$ cat config.mk
export PLATFORM = ihp-sg13g2
export DESIGN_NAME = btn_cmd_decoder_flat
export DESIGN_NICKNAME = d
export VERILOG_FILES = /design/src/rtl/puzzle_pkg.sv /design/src/rtl/btn_cmd_decoder_if.sv /design/src/rtl/btn_debounce.sv /design/src/rtl/btn_cmd_decoder.sv /design/src/flat_wrapper.sv
export SDC_FILE = /design/constraint.sdc
export NUM_CORES = 1
export LEC_CHECK = 0
export CAP_MARGIN = 10
export CORE_AREA = 20 20 83 86
export DETAILED_ROUTE_END_ITERATION = 7
export DIE_AREA = 0 0 103 106
export DONT_BUFFER_PORTS = 1
export PLACE_DENSITY = 0.56
export SYNTH_ARGS = -nofsm -noshare
export SYNTH_HDL_FRONTEND = slang
export SYNTH_SLANG_ARGS = --single-unit
export TNS_END_PERCENT = 1
$ cat constraint.sdc
create_clock -name clk -period 0.97 [get_ports clk]
set_input_delay 0.194 -clock clk [delete_from_list [all_inputs] [get_ports clk]]
set_output_delay 0.194 -clock clk [all_outputs]
set_load 0.005 [all_outputs]
$ cat src/rtl/puzzle_pkg.sv
// Shared types for the button command decoder:
// move direction encoding, FSM states and count decode helpers.
package puzzle_pkg;

  typedef enum logic [1:0] {
    UP    = 2'b00,
    DOWN  = 2'b01,
    LEFT  = 2'b10,
    RIGHT = 2'b11
  } dir_t;

  typedef enum logic [1:0] {
    IDLE    = 2'b00,
    COLLECT = 2'b01,
    HOLD    = 2'b10
  } state_t;

  localparam logic [2:0] CNT_MAX = 3'd7;

  function automatic dir_t cnt2dir(input logic [2:0] c);
    dir_t d;
    d = UP;
    unique case (c)
      3'd2:    d = DOWN;
      3'd3:    d = LEFT;
      3'd4:    d = RIGHT;
      default: d = UP;
    endcase
    return d;
  endfunction

  // Only bursts of 1..4 presses name a legal move.
  function automatic logic cnt_err(input logic [2:0] c);
    return (c == 3'd0) || (c > 3'd4);
  endfunction

endpackage

$ cat src/rtl/btn_cmd_decoder_if.sv
// Decoded move command channel, valid/ready handshake.
// Master drives the command, slave (puzzle core) drives ready.
interface btn_cmd_decoder_if;
  import puzzle_pkg::*;

  logic       cmd_valid;
  logic       cmd_ready;
  dir_t       cmd_dir;
  logic [2:0] cmd_count;
  logic       cmd_err;

  modport master (
    output cmd_valid,
    output cmd_dir,
    output cmd_count,
    output cmd_err,
    input  cmd_ready
  );

  modport slave (
    input  cmd_valid,
    input  cmd_dir,
    input  cmd_count,
    input  cmd_err,
    output cmd_ready
  );

endinterface

$ cat src/rtl/btn_debounce.sv
// Two-flop synchronizer followed by a level debouncer:
// btn_level follows only after DEBOUNCE_CYCLES disagreeing cycles.
module btn_debounce #(
  parameter int DEBOUNCE_CYCLES = 4
) (
  input  logic clk,
  input  logic rst,
  input  logic btn,
  output logic btn_level
);

  localparam int DW = $clog2(DEBOUNCE_CYCLES + 1);

  logic          s1;
  logic          s2;
  logic [DW-1:0] cnt;

  always_ff @(posedge clk or posedge rst) begin
    if (rst) begin
      s1        <= 1'b0;
      s2        <= 1'b0;
      cnt       <= '0;
      btn_level <= 1'b0;
    end else begin
      s1 <= btn;
      s2 <= s1;
      if (s2 == btn_level) begin
        cnt <= '0;
      end else if (cnt == DW'(DEBOUNCE_CYCLES - 1)) begin
        btn_level <= s2;
        cnt       <= '0;
      end else begin
        cnt <= cnt + 1'b1;
      end
    end
  end

endmodule

$ cat src/rtl/btn_cmd_decoder.sv
// Counts debounced presses in a burst and, after a released gap,
// offers the burst as a move command on a valid/ready channel.
module btn_cmd_decoder
  import puzzle_pkg::*;
#(
  parameter int DEBOUNCE_CYCLES = 4,
  parameter int GAP_CYCLES      = 32
) (
  input  logic                     clk,
  input  logic                     rst,
  input  logic                     btn,
  btn_cmd_decoder_if.master        cmd,
  output logic                     btn_level,
  output logic                     busy,
  output logic                     cmd_drop
);

  localparam int GW = $clog2(GAP_CYCLES + 1);

  state_t        state;
  state_t        state_n;
  logic [2:0]    cnt;
  logic [2:0]    cnt_n;
  logic [GW-1:0] gap;
  logic [GW-1:0] gap_n;
  logic          level_q;
  logic          press;
  logic          hold;

  btn_debounce #(
    .DEBOUNCE_CYCLES(DEBOUNCE_CYCLES)
  ) u_deb (
    .clk       (clk),
    .rst       (rst),
    .btn       (btn),
    .btn_level (btn_level)
  );

  assign press = btn_level & ~level_q;

  always_ff @(posedge clk or posedge rst) begin
    if (rst) begin
      state   <= IDLE;
      cnt     <= '0;
      gap     <= '0;
      level_q <= 1'b0;
    end else begin
      state   <= state_n;
      cnt     <= cnt_n;
      gap     <= gap_n;
      level_q <= btn_level;
    end
  end

  always_comb begin
    state_n  = state;
    cnt_n    = cnt;
    gap_n    = gap;
    cmd_drop = 1'b0;
    unique case (1'b1)
      state == IDLE: begin
        if (press) begin
          state_n = COLLECT;
          cnt_n   = 3'd1;
          gap_n   = '0;
        end
      end
      state == COLLECT: begin
        if (press) begin
          cnt_n = (cnt == CNT_MAX) ? cnt : cnt + 3'd1;
          gap_n = '0;
        end else if (btn_level) begin
          gap_n = '0;
        end else if (gap == GW'(GAP_CYCLES - 1)) begin
          state_n = HOLD;
          gap_n   = '0;
        end else begin
          gap_n = gap + 1'b1;
        end
      end
      state == HOLD: begin
        // Presses here can't join the offered burst; flag and discard.
        cmd_drop = press;
        if (cmd.cmd_ready) begin
          state_n = IDLE;
          cnt_n   = '0;
        end
      end
      default: begin
        state_n = IDLE;
        cnt_n   = '0;
        gap_n   = '0;
      end
    endcase
  end

  assign hold          = (state == HOLD);
  assign busy          = (state != IDLE);
  assign cmd.cmd_valid = hold;
  assign cmd.cmd_count = hold ? cnt : 3'd0;
  assign cmd.cmd_dir   = hold ? cnt2dir(cnt) : UP;
  assign cmd.cmd_err   = hold & cnt_err(cnt);

endmodule

$ cat src/flat_wrapper.sv
// flat-port wrapper written by rule: the top's interface ports become plain ports
module btn_cmd_decoder_flat import puzzle_pkg::*;
#(
  parameter int DEBOUNCE_CYCLES = 4,
  parameter int GAP_CYCLES      = 32
)
  (clk, rst, btn, btn_level, busy, cmd_drop, cmd_cmd_valid, cmd_cmd_dir, cmd_cmd_count, cmd_cmd_err, cmd_cmd_ready);
  btn_cmd_decoder_if cmd_i ();
  input  logic clk;
  input  logic rst;
  input  logic btn;
  output logic btn_level;
  output logic busy;
  output logic cmd_drop;
  output wire logic [$bits(cmd_i.cmd_valid)-1:0] cmd_cmd_valid;
  output wire logic [$bits(cmd_i.cmd_dir)-1:0] cmd_cmd_dir;
  output wire logic [$bits(cmd_i.cmd_count)-1:0] cmd_cmd_count;
  output wire logic [$bits(cmd_i.cmd_err)-1:0] cmd_cmd_err;
  input wire logic [$bits(cmd_i.cmd_ready)-1:0] cmd_cmd_ready;
  assign cmd_cmd_valid = cmd_i.cmd_valid;
  assign cmd_cmd_dir = cmd_i.cmd_dir;
  assign cmd_cmd_count = cmd_i.cmd_count;
  assign cmd_cmd_err = cmd_i.cmd_err;
  assign cmd_i.cmd_ready = cmd_cmd_ready;
  btn_cmd_decoder #(.DEBOUNCE_CYCLES(DEBOUNCE_CYCLES), .GAP_CYCLES(GAP_CYCLES)) u_core (.clk(clk), .rst(rst), .btn(btn), .cmd(cmd_i), .btn_level(btn_level), .busy(busy), .cmd_drop(cmd_drop));
endmodule
==> results of run 1 <==
layout make-up:
class | instances | area (sq um) | share of cell area
sequential | 18 | 891 | 0.508
clock inverter | 2 | 10.9 | 0.00621
inverter | 5 | 29.0 | 0.0166
clock buffer | 5 | 45.4 | 0.0259
multi-input combinational | 71 | 708 | 0.404
timing repair buffer | 7 | 68.9 | 0.0393
repair_timing:
action / in CTS / in global routing
setup buffers: 0 / 1
resized for setup: 1 / 11
endpoints found under the setup margin: 3 / 7
state kept, by name, indices dropped and copies added, names as in the netlist:
register                flops
u_core.u_deb.btn_level      1
u_core.cnt                  3
u_core.level_q              1
u_core.u_deb.s2             1
u_core.state                2
u_core.u_deb.cnt            3
u_core.u_deb.s1             1
u_core.gap                  6
cell families (layout without fill, tap and decap cells):
kind of cell           count (synthesis)  in the layout  synth area share
AO/OA/AOI/OAI                         22             22             0.142
XOR/XNOR                               4              4            0.0362
buffers and inverters                  6             19            0.0215
flip-flops                            18             18             0.550
multiplexers                           1              1            0.0125
AND/OR/NAND/NOR                       44             44             0.238
power breakdown:
| part | internal (mW) | switching (mW) | total, mW |
|---|---|---|---|
| Clock | 0.108 | 0.159 | 0.268 |
| Combinational | 0.170 | 0.195 | 0.365 |
| Sequential | 1.19 | 0.0776 | 1.27 |
final timing paths:
kind / from / to / slack, ns
min reg2reg: u_core.u_deb.s1$_DFF_PP0_ / u_core.u_deb.s2$_DFF_PP0_ / 0.20
min: btn / u_core.u_deb.s1$_DFF_PP0_ / 0.03
max in group asynchronous: rst / u_core.state[1]$_DFFE_PP0P_ / 0.50
min in group asynchronous: rst / u_core.u_deb.s1$_DFF_PP0_ / 0.20
max reg2reg: u_core.u_deb.btn_level$_DFFE_PP0P_ / u_core.gap[2]$_DFFE_PP0P_ / 0.07
max: u_core.state[0]$_DFFE_PP0P_ / cmd_cmd_dir[0] / 0.07
stage by stage:
stage,setup WS [ns],hold slack [ns],cell area [sq um],instances,utilization
final,0.0659,0.0298,1750,108,0.464
after global routing,0.00544,0.00128,1750,108,0.464
after CTS,-0.00144,0.0250,1700,107,0.451
after detailed placement,0.0710,0.188,1640,100,0.435
after global placement,0.0808,0.185,1640,100,0.435
after floorplan,0.120,0.184,1600,95,-
worst max-delay path: stages (launching register included):
cell and delay [ns]:
dfrbpq_2 0.20, nand2b_2 0.13, buf_8 0.09, nor3_2 0.10
routing by layer:
layer | vias up | global-route usage | wire [um] | share of wire
Metal5 | - | 0 | 0 | 0
Metal3 | 7 | 0.0589 | 1210 | 0.47
Metal4 | 0 | 0 | 24 | 0.0094
Metal1 | 360 | - | - | -
Metal2 | 306 | 0.0906 | 1320 | 0.52
placed cells by master (no fill, tap or decap), types with 2 or more instances in the layout:
cell      netlist  layout
dfrbpq_1       18      13
buf_1           1       5
dfrbpq_2        0       5
nor2_2          1       2
xnor2_1         4       4
nor3_1          4       3
buf_2           0       6
nor2_1          9       8
nand3b_1        2       2
a21oi_1         8       7
nand2_1        11      11
and2_1          5       5
o21ai_1         6       6
a22oi_1         2       2
inv_1           5       6
nand3_1         3       3
a21o_1          5       5
a21oi_2         1       2
nand2b_1        5       4
==> run summary, run 1 <==
Status: completed
IO buf count: 0
Post-synth top area share: 0.550
Initial antenna violation count: 0
Library cells used by synthesis: 22
Root buf cell: buf_2
Vias: 673
Cell Pwr Density: 1080 nW/um^2
DP HPWL: 1930 um
Final Max Tran Viols: 0
WP data arrival: 0.71 ns
Final hold vios: 0
Synthesized cell area: 1600 sq um
Share of cells above drive strength 1: 0.194
Vias in the first global route: 708
ANT cells: 0
Top cells by area, synth: dfrbpq_1 (55%), nand2_1 (5.0%), a21oi_1 (4.5%)
Final clock skew: 0.00359 ns
Total power: 1.90 mW
Pin count of the biggest net entering global routing: 9
CTS tree: done
FILL cells: 227
Final period utilization: 0.932
Hold path depth: 0
DRC: 0
Maximum clock frequency: 1110 MHz
Clock-pin slew on the worst setup and hold paths: 0.05 ns
Mapped Cells: 95
Avg WL per Cell: 23.7 um
Crit Path Class: reg -> out
DRT antenna net count: 0
Post-synthesis register bit count: 18
Total core area: 3770 sq um
Hold buffer count at CTS: 0
Setup crit end kind: primary output
Data required, critical path: 0.78 ns
CTS buffer count: 5
Post-synth top cells: dfrbpq_1 (18), nand2_1 (11), nor2_1 (9)
Worst rel slew slack: 0.920
RSZ-0062 raised after global routing: no
Synth Area per Inst: 16.9 sq um
Max-Cap Viols: 0
Die height: 106 um
GPL Wtd Cong: 0.500
GRT overflow: 0
Slew at the pin closest to its max-slew limit: 0.201 ns
Worst hold path type: in -> reg
N_taps: 0
DRT iter0 DRCs: 36
Period minus WS final: 0.904 ns
CTS H-tree lvls: 2
Initial Util: 0.425
Die ar.: 10900 sq um
Post-Synthesis Net Count: 99
Seq/Total Area, Yosys: 0.550
IO Count: 14
CP Max Fanout: 5
Sink Count: 18
Worst Setup Start Kind: flip-flop
Worst skew pair latency: 0.19 ns
VDD IR max: 9.07 mV
Max-fanout violation count: 0
Area growth from synthesis to layout: 9.40%
Final TNS setup: 0 ns
Final count of negative-setup-slack endpoints: 0
Ys flop type: dfrbpq_1
Placement row count: 16
R2R cell count: 4
Nets: 112
Leak: 133 nW
Warnings from Yosys: 1
First-pass GRT wire length: 4240 um
First-pass DRT Iterations: 4
Total routed wirelength: 2560 um
Die width: 103 um
Clock buffer depth: 2
DR vias/cell: 6.23
Total track usage: 0.0362
Count leader, synth: dfrbpq_1
Cell taking the most area after synthesis: dfrbpq_1
No activity file was read; power rests on OpenSTA's default activity.
==> run 2: changes to the inputs <==
Settings changed: CORE_AREA 20 20 83 86 to default, CORE_MARGIN from default to 20, CORE_UTILIZATION from default to 45, DIE_AREA 0 0 103 106 to default, PLACE_DENSITY 0.56 to 0.61, SYNTH_HIERARCHICAL from default to 1.
==> run 2 against run 1 <==
Effect of this change:
- via count rose by 20%
- maximum frequency fell by 4.2%
- worst hold slack improved by 0.0079 ns
- synthesized cell count rose by 18%
- critical endpoint is now u_core/state[0]$_DFFE_PP0P_
- largest cell class unchanged
- highest routed layer unchanged
==> run summary, run 2 <==
Status: completed
Die height: 103 um
Warnings from Yosys: 5
Initial antenna violation count: 0
Cell Pwr Density: 1090 nW/um^2
Worst Setup Start Kind: flip-flop
Share of cells above drive strength 1: 0.156
Root buf cell: buf_2
DRC: 0
Area growth from synthesis to layout: 4.52%
Metal4 Wirelength: 66 um
Sink Count: 18
Worst skew pair latency: 0.18 ns
Final instance area: 1890 sq um
RSZ-0062 raised after global routing: yes
First-pass DRT Iterations: 4
Top Registers: u_core/gap: 6 flops, u_core/cnt: 3 flops, u_core/u_deb/cnt: 3 flops
Clock-pin slew on the worst setup and hold paths: 0.06 ns
Die ar.: 10700 sq um
DP HPWL: 2120 um
Gate power share: 0.207
Final clock skew: 0.00568 ns
Number of flip-flops in the largest register: 6
Crit path cell chain: and4_2 -> nand4_1 -> a21oi_1 -> nor2_1
Int Power: 1.55 mW
Top cells by area, synth: dfrbpq_1 (49%), o21ai_1 (6.5%), buf_8 (5.2%)
Vias: 810
Synth Area per Inst: 16.1 sq um
Final Max Tran Viols: 0
Clock buffer depth: 2
IO Count: 14
Largest Register: u_core/gap
Post-synth top cells: dfrbpq_1 (18), o21ai_1 (13), nor2_1 (12)
ANT cells: 0
Pin count of the biggest net entering global routing: 9
Mapped Cells: 112
Total track usage: 0.0403
N_taps: 0
CP max-delay cell: dfrbpq_1
Slew at the pin closest to its max-slew limit: 0.155 ns
VDD IR max: 9.46 mV
Data required, critical path: 1.05 ns
Worst R2R Setup Slack: 0.03 ns
Total power: 2.06 mW
CP Max Fanout: 7
First-pass GRT wire length: 4790 um
Most frequent cells in the layout: inv_1 (13), o21ai_1 (13), dfrbpq_1 (13)
DR vias/cell: 6.33
CTS buffer count: 5
WP data arrival: 1.02 ns
Count leader, synth: dfrbpq_1
Final period utilization: 0.972
CP top delay family: simple AND/OR/NAND/NOR gates
Post-synth top area share: 0.488
GRT overflow: 0
Net Sw Frac: 0.247
Placement row count: 16
Worst rel slew slack: 0.938
Final count of negative-setup-slack endpoints: 0
DRT iter0 DRCs: 39
Maximum clock frequency: 1060 MHz
GPL Wtd Cong: 0.497
CTS tree: done
Post-synthesis register bit count: 18
Max-fanout violation count: 0
Part of the power in the clock network: 0.129
Flop pwr share: 0.664
Cell taking the most area after synthesis: dfrbpq_1
Synthesized cell area: 1810 sq um
Final hold vios: 0
Buf/Inv on CP: 0
Cell area after placement: 1800 sq um
Leak: 126 nW
Core Util, Final: 0.497
Worst hold path type: in -> reg
Die width: 103 um
Post-Synthesis Net Count: 116
WL Metal2: 1430 um
Nets: 132
CTS H-tree lvls: 2
Setup crit end kind: flip-flop
Ys flop type: dfrbpq_1
Library cells used by synthesis: 26
Crit Path Class: reg -> reg
Period minus WS final: 0.943 ns
Max stage delay on crit path: 0.26 ns
IO buf count: 0
DR WL Metal3: 1350 um
Hold WS: 0.0377 ns
Initial Util: 0.475
Max-Cap Viols: 0
Vias in the first global route: 849
Final TNS setup: 0 ns
P_sw: 508 uW
DRT antenna net count: 0
Total core area: 3800 sq um
Avg WL per Cell: 22.2 um
Total routed wirelength: 2850 um
Seq/Total Area, Yosys: 0.488
FILL cells: 236
run 2: area by class of cell:
class	count	area [sq um]	area share
sequential	18	891	0.472
multi-input combinational	76	746	0.395
clock buffer	5	45.4	0.0240
inverter	13	88.9	0.0471
clock inverter	2	10.9	0.00576
timing repair buffer	14	107	0.0567
run 2: worst paths after layout:
check                                           from                          end  depth (start not counted)
max                        u_core/gap[1]$_DFFE_PP0P_  u_core/state[0]$_DFFE_PP0P_                          4
min                                              btn    u_core/u_deb/s1$_DFF_PP0_                          0
max reg2reg                u_core/gap[1]$_DFFE_PP0P_  u_core/state[0]$_DFFE_PP0P_                          4
min reg2reg                u_core/u_deb/s1$_DFF_PP0_    u_core/u_deb/s2$_DFF_PP0_                          0
max in group asynchronous                        rst    u_core/gap[0]$_DFFE_PP0P_                          2
min in group asynchronous                        rst    u_core/cnt[0]$_DFFE_PP0P_                          1
run 2: layer usage:
| layer | up-vias | global-route usage | share of wire |
|---|---|---|---|
| Metal3 | 14 | 0.0689 | 0.47 |
| Metal5 | - | 0 | 0 |
| Metal2 | 378 | 0.0957 | 0.50 |
| Metal1 | 418 | - | - |
| Metal4 | 0 | 0 | 0.023 |
run 2: through the flow:
stage,cells,setup slack [ns]
2_1_floorplan,112,0.118
3_3_place_gp,120,0.0746
3_5_place_dp,120,0.0733
4_1_cts,128,0.00198
5_1_grt,128,-0.0259
6_report,128,0.0267
run 2: power groups by stage:
stage | sequential (mW) | combinational [mW] | clock, mW
final | 1.36 | 0.427 | 0.265
after global routing | 1.38 | 0.481 | 0.312
after CTS | 1.35 | 0.426 | 0.277
after detailed placement | 1.37 | 0.422 | 0
after global placement | 1.36 | 0.419 | 0
after floorplan | 1.33 | 0.425 | 0
run 2: repair_timing:
item | in CTS | in global routing
endpoints found under the setup margin | 8 | 8
pin swaps | 0 | 0
resized for setup | 3 | 6
endpoints found under the hold margin | 0 | 0
setup buffers | 1 | 0
hold buffers | 0 | 0
run 2: kinds of logic after synthesis:
family          after synthesis  share of synthesized area
simple gates                 44                      0.216
xor+xnor                      4                     0.0321
flops                        18                      0.488
mux                           2                     0.0201
buf+inv                      18                      0.106
compound gates               26                      0.138
run 2: worst register-to-register path, stage by stage, from the launching register on:
cell	delay [ns]
dfrbpq_1	0.26
and4_2	0.22
nand4_1	0.18
a21oi_1	0.13
nor2_1	0.05
==> run 3: changes to the inputs <==
Settings changed: RECOVER_POWER from default to 100.
==> run 3 against run 2 <==
Effect of this change:
- first-iteration DRC count down 2.6%
- clock skew about the same
- final area about the same
- non-clock buffer count unchanged
- critical path depth unchanged
- sequential share of layout area about the same
- die area unchanged
- global-route usage unchanged
- utilization about the same
- highest routed layer unchanged
- setup slack about the same
- cell count unchanged
- combinational power about the same
- largest cell class unchanged
==> run summary, run 3 (same netlist as run 2, synthesis figures left out) <==
Top Registers: u_core/gap: 6 flops, u_core/cnt: 3 flops, u_core/u_deb/cnt: 3 flops
Nets: 132
Cell area after placement: 1800 sq um
Leak: 126 nW
Total routed wirelength: 2840 um
Period minus WS final: 0.943 ns
Root buf cell: buf_2
Most frequent cells in the layout: inv_1 (13), o21ai_1 (13), dfrbpq_1 (13)
CTS H-tree lvls: 2
First-pass DRT Iterations: 4
DRT iter0 DRCs: 38
Clock-pin slew on the worst setup and hold paths: 0.06 ns
Final hold vios: 0
CTS tree: done
Total track usage: 0.0403
Vias in the first global route: 849
Share of cells above drive strength 1: 0.148
Slew at the pin closest to its max-slew limit: 0.227 ns
FILL cells: 235
GRT overflow: 0
First-pass GRT wire length: 4790 um
IO buf count: 0
Largest Register: u_core/gap
CP max-delay cell: dfrbpq_1
Worst hold path type: in -> reg
Placement row count: 16
CTS buffer count: 5
Initial Util: 0.475
Final clock skew: 0.00568 ns
GPL Wtd Cong: 0.497
Final instance area: 1890 sq um
Total core area: 3800 sq um
N_taps: 0
Max-fanout violation count: 0
Worst Setup Start Kind: flip-flop
CP Max Fanout: 7
Final Max Tran Viols: 0
Setup crit end kind: flip-flop
Die width: 103 um
Crit Path Class: reg -> reg
Number of flip-flops in the largest register: 6
DRC: 0
Die height: 103 um
IO Count: 14
Area growth from synthesis to layout: 4.42%
Crit path cell chain: and4_2 -> nand4_1 -> a21oi_1 -> nor2_1
Sink Count: 18
Avg WL per Cell: 22.2 um
Final count of negative-setup-slack endpoints: 0
VDD IR max: 9.45 mV
Total power: 2.06 mW
Vias: 807
Data required, critical path: 1.05 ns
Clock buffer depth: 2
DP HPWL: 2120 um
Final period utilization: 0.973
ANT cells: 0
DRT antenna net count: 0
WP data arrival: 1.02 ns
Status: completed
Hold buffer count at CTS: 0
Worst rel slew slack: 0.909
RSZ-0062 raised after global routing: yes
Initial antenna violation count: 0
Worst skew pair latency: 0.18 ns
Max-Cap Viols: 0
Die ar.: 10700 sq um
Max stage delay on crit path: 0.26 ns
Pin count of the biggest net entering global routing: 9
Cell Pwr Density: 1090 nW/um^2
DR vias/cell: 6.30
Maximum clock frequency: 1060 MHz
run 3: layer usage:
layer	wire, um	global-route usage
Metal2	1430	0.0957
Metal3	1340	0.0689
Metal4	65	0
Metal5	0	0
run 3: where the power goes:
part	internal [mW]	switching, mW
sequential	1.24	0.130
combinational	0.204	0.222
clock	0.108	0.156
total	1.55	0.508
run 3: cell type report:
class	instances	area (sq um)	share of cell area
clock inverters	2	10.9	0.00577
inverters	13	88.9	0.0471
repair buffers	14	105	0.0558
multi-input cells	76	746	0.395
flip-flops and latches	18	891	0.472
clock buffers	5	45.4	0.0240
run 3: critical path: cells and delay by family, from the launching register on:
family | cells | cell delay (ns)
and+or+nand+nor | 3 | 0.45
DFF | 1 | 0.26
AOI/OAI and AO/OA | 1 | 0.13
run 3: worst paths after layout:
path | slack [ns] | endpoint | start | cells past startpoint
setup / recovery | 0.03 | u_core/state[0]$_DFFE_PP0P_ | u_core/gap[1]$_DFFE_PP0P_ | 4
hold / removal | 0.04 | u_core/u_deb/s1$_DFF_PP0_ | btn | 0
setup reg to reg | 0.03 | u_core/state[0]$_DFFE_PP0P_ | u_core/gap[1]$_DFFE_PP0P_ | 4
hold reg to reg | 0.20 | u_core/u_deb/s2$_DFF_PP0_ | u_core/u_deb/s1$_DFF_PP0_ | 0
max in group asynchronous | 0.42 | u_core/gap[0]$_DFFE_PP0P_ | rst | 2
min in group asynchronous | 0.26 | u_core/cnt[0]$_DFFE_PP0P_ | rst | 1
run 3: repair_timing:
| action | 4_1_cts | 5_1_grt |
|---|---|---|
| setup buffers | 1 | 0 |
| setup endpoints to repair | 8 | 8 |
| gates resized for setup | 3 | 6 |
| pin swaps | 0 | 0 |
run 3: metrics by stage:
step                      worst slack [ns]   util  hold slack, ns  TNS, ns  std cells
final                               0.0266  0.496          0.0376        0        128
after global routing               -0.0259  0.496         0.00864  -0.0846        128
after CTS                          0.00198  0.492          0.0303        0        128
after detailed placement            0.0733  0.474           0.195        0        120
after global placement              0.0746  0.474           0.191        0        120
after floorplan                      0.118      -           0.184        0        112
